File: src/rtl/trap_ctrl_pkg.sv
// trap_ctrl_pkg: CSR addresses and mcause constants shared by the trap sequencer files.
package trap_ctrl_pkg;

    localparam logic [11:0] CSR_MSTATUS = 12'h300;
    localparam logic [11:0] CSR_MTVEC   = 12'h305;
    localparam logic [11:0] CSR_MEPC    = 12'h341;
    localparam logic [11:0] CSR_MCAUSE  = 12'h342;

    localparam logic [31:0] TRAP_CAUSE_EXT     = 32'h8000_000B;
    localparam logic [31:0] TRAP_CAUSE_SOFT    = 32'h8000_0003;
    localparam logic [31:0] TRAP_CAUSE_TIMER   = 32'h8000_0007;
    localparam logic [31:0] TRAP_CAUSE_ECALL   = 32'h0000_000B;
    localparam logic [31:0] TRAP_CAUSE_EBREAK  = 32'h0000_0003;
    localparam logic [31:0] TRAP_CAUSE_ILLEGAL = 32'h0000_0002;

endpackage

File: src/rtl/trap_prio.sv
// trap_prio: combinational priority encoder selecting which trap/mret to accept.
//  Inputs : valid_i (ID/EX valid), illegal_i/ebreak_i/ecall_i (exceptions), mret_i,
//           ext_i/soft_i/tcmp_i (masked irqs), mie_i (mstatus.MIE)
//  Outputs: take_o (something is accepted), is_mret_o, is_irq_o, cause_o (mcause value)
module trap_prio
    import trap_ctrl_pkg::*;
(
    input  logic        valid_i,
    input  logic        illegal_i,
    input  logic        ebreak_i,
    input  logic        ecall_i,
    input  logic        mret_i,
    input  logic        ext_i,
    input  logic        soft_i,
    input  logic        tcmp_i,
    input  logic        mie_i,
    output logic        take_o,
    output logic        is_mret_o,
    output logic        is_irq_o,
    output logic [31:0] cause_o
);

    logic exc;
    logic irq;

    assign exc       = valid_i & (illegal_i | ebreak_i | ecall_i);
    assign irq       = valid_i & mie_i & (ext_i | soft_i | tcmp_i);
    assign is_mret_o = valid_i & mret_i & ~exc;
    assign is_irq_o  = irq & ~exc & ~(valid_i & mret_i);
    assign take_o    = exc | is_mret_o | is_irq_o;
    // Exception causes are checked first, so the irq branches are only reached when no exception is set.
    assign cause_o   = illegal_i ? TRAP_CAUSE_ILLEGAL :
                       ebreak_i  ? TRAP_CAUSE_EBREAK  :
                       ecall_i   ? TRAP_CAUSE_ECALL   :
                       ext_i     ? TRAP_CAUSE_EXT     :
                       soft_i    ? TRAP_CAUSE_SOFT    : TRAP_CAUSE_TIMER;

endmodule

File: src/rtl/trap_ctrl.sv
// trap_ctrl: trap sequencer saving/restoring mepc/mcause/mstatus and redirecting the pipeline.
//  Optional feature: TRAP_VECTORED_EN enables vectored mtvec mode for interrupts.
//  Ports:
//   clk, rst_n (async, active-low)
//   ex_trap_i/tcmp_trap_i/soft_trap_i : masked irq levels; mstatus_mie_i : global enable
//   mepc_i : current mepc; inst_valid_i/inst_pc_i : ID/EX instruction
//   ecall_i/ebreak_i/illegal_i/mret_i : decoded events qualified by inst_valid_i
//   trap_csr_we_o/addr_o/wdata_o, trap_csr_rdata_i : CSR trap channel (same-cycle read)
//   hold_o : pipeline stall; jump_o/jump_addr_o : one-cycle redirect
module trap_ctrl
    import trap_ctrl_pkg::*;
#(
    parameter logic [31:0] RST_PC = 32'h0
)
(
    input  logic        clk,
    input  logic        rst_n,
    input  logic        ex_trap_i,
    input  logic        tcmp_trap_i,
    input  logic        soft_trap_i,
    input  logic        mstatus_mie_i,
    input  logic [31:0] mepc_i,
    input  logic        inst_valid_i,
    input  logic [31:0] inst_pc_i,
    input  logic        ecall_i,
    input  logic        ebreak_i,
    input  logic        illegal_i,
    input  logic        mret_i,
    output logic        trap_csr_we_o,
    output logic [11:0] trap_csr_addr_o,
    output logic [31:0] trap_csr_wdata_o,
    input  logic [31:0] trap_csr_rdata_i,
    output logic        hold_o,
    output logic        jump_o,
    output logic [31:0] jump_addr_o
);

    localparam logic [2:0] IDLE     = 3'd0;
    localparam logic [2:0] S_MEPC   = 3'd1;
    localparam logic [2:0] S_MCAUSE = 3'd2;
    localparam logic [2:0] S_MSTAT  = 3'd3;
    localparam logic [2:0] S_JUMP   = 3'd4;
    localparam logic [2:0] S_MRET   = 3'd5;

`ifdef TRAP_VECTORED_EN
    localparam bit VEC_EN = 1'b1;
`else
    localparam bit VEC_EN = 1'b0;
`endif

    logic [2:0]  state_q, state_d;
    logic [31:0] pc_q, pc_d;
    logic [31:0] cause_q, cause_d;
    logic        mret_q, mret_d;
    logic        irq_q, irq_d;
    logic        take, is_mret, is_irq;
    logic [31:0] cause;
    logic [31:0] vec_off;

    trap_prio u_prio (
        .valid_i   (inst_valid_i),
        .illegal_i (illegal_i),
        .ebreak_i  (ebreak_i),
        .ecall_i   (ecall_i),
        .mret_i    (mret_i),
        .ext_i     (ex_trap_i),
        .soft_i    (soft_trap_i),
        .tcmp_i    (tcmp_trap_i),
        .mie_i     (mstatus_mie_i),
        .take_o    (take),
        .is_mret_o (is_mret),
        .is_irq_o  (is_irq),
        .cause_o   (cause)
    );

    // Vectored offset applies only to interrupts when mtvec.MODE reads as 01.
    assign vec_off = (VEC_EN && irq_q && trap_csr_rdata_i[1:0] == 2'b01) ? {cause_q[29:0], 2'b00} : 32'd0;

    always_comb begin
        state_d          = state_q;
        pc_d             = pc_q;
        cause_d          = cause_q;
        mret_d           = mret_q;
        irq_d            = irq_q;
        trap_csr_we_o    = 1'b0;
        trap_csr_addr_o  = 12'h0;
        trap_csr_wdata_o = 32'h0;
        jump_o           = 1'b0;
        jump_addr_o      = RST_PC;
        hold_o           = 1'b1;
        case (state_q)
            IDLE: begin
                // Stall combinationally on the accept cycle so the instruction does not retire.
                hold_o = take & rst_n;
                if (take) begin
                    state_d = is_mret ? S_MRET : S_MEPC;
                    pc_d    = inst_pc_i;
                    cause_d = cause;
                    mret_d  = is_mret;
                    irq_d   = is_irq;
                end
            end
            S_MEPC: begin
                trap_csr_we_o    = 1'b1;
                trap_csr_addr_o  = CSR_MEPC;
                trap_csr_wdata_o = pc_q;
                state_d          = S_MCAUSE;
            end
            S_MCAUSE: begin
                trap_csr_we_o    = 1'b1;
                trap_csr_addr_o  = CSR_MCAUSE;
                trap_csr_wdata_o = cause_q;
                state_d          = S_MSTAT;
            end
            S_MSTAT: begin
                // MPIE <- MIE, MIE <- 0
                trap_csr_we_o    = 1'b1;
                trap_csr_addr_o  = CSR_MSTATUS;
                trap_csr_wdata_o = {trap_csr_rdata_i[31:8], trap_csr_rdata_i[3], trap_csr_rdata_i[6:4],
                                    1'b0, trap_csr_rdata_i[2:0]};
                state_d          = S_JUMP;
            end
            S_MRET: begin
                // MIE <- MPIE, MPIE <- 1
                trap_csr_we_o    = 1'b1;
                trap_csr_addr_o  = CSR_MSTATUS;
                trap_csr_wdata_o = {trap_csr_rdata_i[31:8], 1'b1, trap_csr_rdata_i[6:4],
                                    trap_csr_rdata_i[7], trap_csr_rdata_i[2:0]};
                state_d          = S_JUMP;
            end
            S_JUMP: begin
                trap_csr_addr_o = CSR_MTVEC;
                jump_o          = 1'b1;
                jump_addr_o     = mret_q ? mepc_i : {trap_csr_rdata_i[31:2], 2'b00} + vec_off;
                state_d         = IDLE;
            end
            default: state_d = IDLE;
        endcase
    end

    always_ff @(posedge clk or negedge rst_n) begin
        if (!rst_n) begin
            state_q <= IDLE;
            pc_q    <= 32'h0;
            cause_q <= 32'h0;
            mret_q  <= 1'b0;
            irq_q   <= 1'b0;
        end else begin
            state_q <= state_d;
            pc_q    <= pc_d;
            cause_q <= cause_d;
            mret_q  <= mret_d;
            irq_q   <= irq_d;
        end
    end

endmodule

File: config.mk
export PLATFORM = asap7
export DESIGN_NAME = trap_ctrl
export DESIGN_NICKNAME = d
export VERILOG_FILES = /design/src/rtl/trap_ctrl_pkg.sv /design/src/rtl/trap_prio.sv /design/src/rtl/trap_ctrl.sv
export SDC_FILE = /design/constraint.sdc
export NUM_CORES = 1
export LEC_CHECK = 0
export BUFFER_PORTS_ARGS = -buffer_cell BUFx2_ASAP7_75t_R
export CAP_MARGIN = 20
export CORE_MARGIN = 2
export CORE_UTILIZATION = 35
export CORNER = TC
export CTS_CLUSTER_DIAMETER = 10
export CTS_CLUSTER_SIZE = 24
export DETAILED_ROUTE_END_ITERATION = 6
export PLACE_DENSITY_LB_ADDON = 0.15
export SLEW_MARGIN = 10
export SYNTH_ARGS = -nofsm -noshare
export SYNTH_HDL_FRONTEND = slang
export SYNTH_SLANG_ARGS = --single-unit
File: constraint.sdc
# times in ps, capacitances in fF
create_clock -name clk -period 260 [get_ports clk]
set_input_delay 26 -clock clk [delete_from_list [all_inputs] [get_ports clk]]
set_output_delay 26 -clock clk [all_outputs]
set_load 5 [all_outputs]
==> results.yml <==
worst_setup_path:
  start_kind: "flop"
  crit_path_end_kind: "output pin"
  cp-endpoint: "trap_csr_wdata_o[31]"
  crit_path_cell_trace: "BUFx6f > AND2x4 > AO21x1 > AO22x1 > AO22x1 > BUFx3"
  crit-reg2reg-launch: "state_q[2]"
  worst-r2r-setup-slack_ps: 3
  max_stage_delay_ps: 78
  path_common_cell: "AO22x1"
  worstSetupStartpoint: "state_q[1]"
  cp.required_ps: 234
  crit_type: "flop to output pin"
  cp_max_fo: 6
  reg2reg_depth: 7
  cp.arrival_ps: 284
  slowest_stage: "DFFASRHQNx1"
  r2r-end: "pc_q[17]"
sta:
  finalCritPeriodShare: 1.19
  relSlewSlack: 0.566
  hold_violations: 0
  max_freq_mhz: 3230
  setup-violations-final: 73
  whs_ps: 2.48
  fin_crit_ps: 310
  fin_ws_ps: -49.6
  maxSlewViolCount: 0
  worst_pin_slew_ps: 139
  rsz0062_at_grt: "yes"
  tns_ps: -2881
  fin_skew_ps: 3.35
finish:
  area_growth_pct: 69.0
  drive_gt1_frac: 0.606
  layout.nets: 754
  final_util: 0.604
  fillers: 704
  insertedDiodeCount: 0
pwr:
  p_leak_nw: 77.8
  vdd_ir_drop_max_mv: 13.1
  powerDensity_mw_per_mm2: 24900
  power_w: 0.00186
drt:
  drtIter0Drc: 82
  drc: 0
  postRouteAntennaNets: 0
  routed_wl_um: 1660
  wl_per_cell_um: 2.28
  via_count: 4550
  via_per_inst: 6.23
  first_pass_iters: 3
worst_hold_path:
  hold_class: "primary input to flop"
  hold_path_depth: 3
outcome:
  violations: "setup timing"
  status: "finished with violations"
global_route:
  grt_usage: 0.0757
  grt_pass1_wl_um: 2230
  grt_overflow: 0
  grt_pass1_vias: 4131
  grt_max_degree: 42
clocking:
  cts_buffers: 5
  cts_root_buffer: "BUFx4"
  clk_latency_ps: 57
  cts_buffer_depth: 2
  h-tree-depth: 2
  clk_pin_slew_worst_paths_ps: 25
  cts_tree: "built"
  cts.sinks: 41
floorplanning:
  die_h_um: 15.2
  die_area_um2: 232
  core-area_um2: 124
  die-width_um: 15.2
  initial_core_util: 0.357
  ios: 186
  fp-row-count: 41
logic_synthesis:
  yosysWarnings: 1
  synth.distinct_cells: 26
  synth_cells: 362
  synth_area_per_cell_um2: 0.122
  ys_ff_latch: 41
  netlist_area_um2: 44.2
  seq_area_frac_synth: 0.351
placed_design:
  port_buffers: 179
  place_congestion: 0.556
  dpl.hpwl_um: 1190
job:
  maxCapViolCount: 0
final cells by class:
cell class,instances,area (um2),share of cell area
multi-input cells,247,26.3,0.351
repair buffers,267,25.7,0.344
tie cells,47,2.06,0.0275
inverters,38,1.71,0.0228
clock buffers,8,1.06,0.0142
flip-flops and latches,41,15.5,0.208
well taps,82,2.39,0.0320
registers in the layout (all words and copies together), names as in the netlist:
signal	flops
mret_q	1
cause_q	5
state_q	3
pc_q	32
how the worst min path moves through the flow:
| stage | from | to | slack (ps) |
|---|---|---|---|
| floorplan | rst_n | cause_q[0] | 5 |
| global placement | illegal_i | cause_q[0] | 44 |
| detailed placement | illegal_i | cause_q[0] | 44 |
| CTS | inst_pc_i[19] | pc_q[19] | 0.2 |
| global route | inst_pc_i[3] | pc_q[3] | 0.6 |
| finish | inst_pc_i[3] | pc_q[3] | 2 |
through the flow:
step	worst slack, ps	cells	cell area [um2]
after floorplan	-2.87	407	46.2
after global placement	13.7	659	61.4
after detailed placement	12.4	659	61.4
after CTS	-49.8	713	67.6
after global routing	-59.4	730	74.8
final	-49.6	730	74.8
worst max-delay path, delay by kind of cell (launching register included):
family                 cells  cell delay [ps]
DFF                        1               78
and+or+nand+nor            1               20
buffers and inverters      2               55
AOI/OAI and AO/OA          3               72
layer usage:
metal / global-route usage / wire (um) / vias up
M1: - / - / 1740
M6: 0 / 0 / 0
M4: 0.0313 / 182 / 94
M2: 0.162 / 609 / 2386
M3: 0.143 / 756 / 330
M7: 0 / 0 / -
M5: 0.0360 / 116 / 0
cell usage after synthesis:
cell | count | area share
AND2x2 | 68 | 0.13
AND3x1 | 37 | 0.073
AND4x1 | 1 | 0.0023
AND4x2 | 1 | 0.0026
AO21x1 | 42 | 0.083
AO21x2 | 28 | 0.065
AO22x1 | 34 | 0.10
AO32x1 | 2 | 0.0053
AOI21x1 | 1 | 0.0026
AOI22x1 | 3 | 0.0099
BUFx2 | 27 | 0.045
BUFx3 | 4 | 0.0079
BUFx6f | 4 | 0.013
DFFASRHQNx1 | 41 | 0.35
INVx1 | 38 | 0.038
NAND2x1 | 5 | 0.0099
NAND2x2 | 1 | 0.0033
NOR2x1 | 6 | 0.012
OA21x2 | 3 | 0.0069
OA31x2 | 1 | 0.0049
OAI21x1 | 2 | 0.0053
OR2x2 | 6 | 0.012
OR3x1 | 4 | 0.0079
OR3x2 | 1 | 0.0023
TIEHIx1 | 1 | 0.00099
TIELOx1 | 1 | 0.00099
power by group:
part           internal (W)  switching, W  leakage, nW
clock             0.0000765     0.0000624         1.38
combinational      0.000712      0.000671         69.4
sequential         0.000302     0.0000380         6.95
layout by cell type, fill, tap and decap left out, types with 3 or more instances in the layout:
master | Yosys | layout
AND2x4 | 0 | 30
BUFx12f | 0 | 6
TIELOx1 | 1 | 6
INVx1 | 38 | 35
OR3x1 | 4 | 4
DFFASRHQNx1 | 41 | 41
AO21x1 | 42 | 42
NOR2x1 | 6 | 5
AO21x2 | 28 | 28
BUFx6f | 4 | 59
AND2x2 | 68 | 38
AO22x1 | 34 | 33
OA21x2 | 3 | 3
BUFx2 | 27 | 145
NAND2x1 | 5 | 4
OR2x2 | 6 | 6
TIEHIx1 | 1 | 41
AND3x1 | 37 | 35
BUFx4 | 0 | 5
AOI22x1 | 3 | 3
INVx2 | 0 | 3
BUFx3 | 4 | 57
cells by family after synthesis:
logic type / Yosys count / share of synthesized area
and+or+nand+nor: 130 / 0.260
AOI/OAI and AO/OA: 116 / 0.284
buffers and inverters: 73 / 0.103
DFF: 41 / 0.351
other: 2 / 0.00198
timing repair:
action                                  4_1_cts  5_1_grt
endpoints found under the setup margin       72      105
setup buffers                                 8        7
pin swaps                                     7       52
resized for setup                            87      154
cloned                                        1       10
hold buffers                                 37        1
endpoints found under the hold margin        37        1
(Power assumes the default switching activity.)
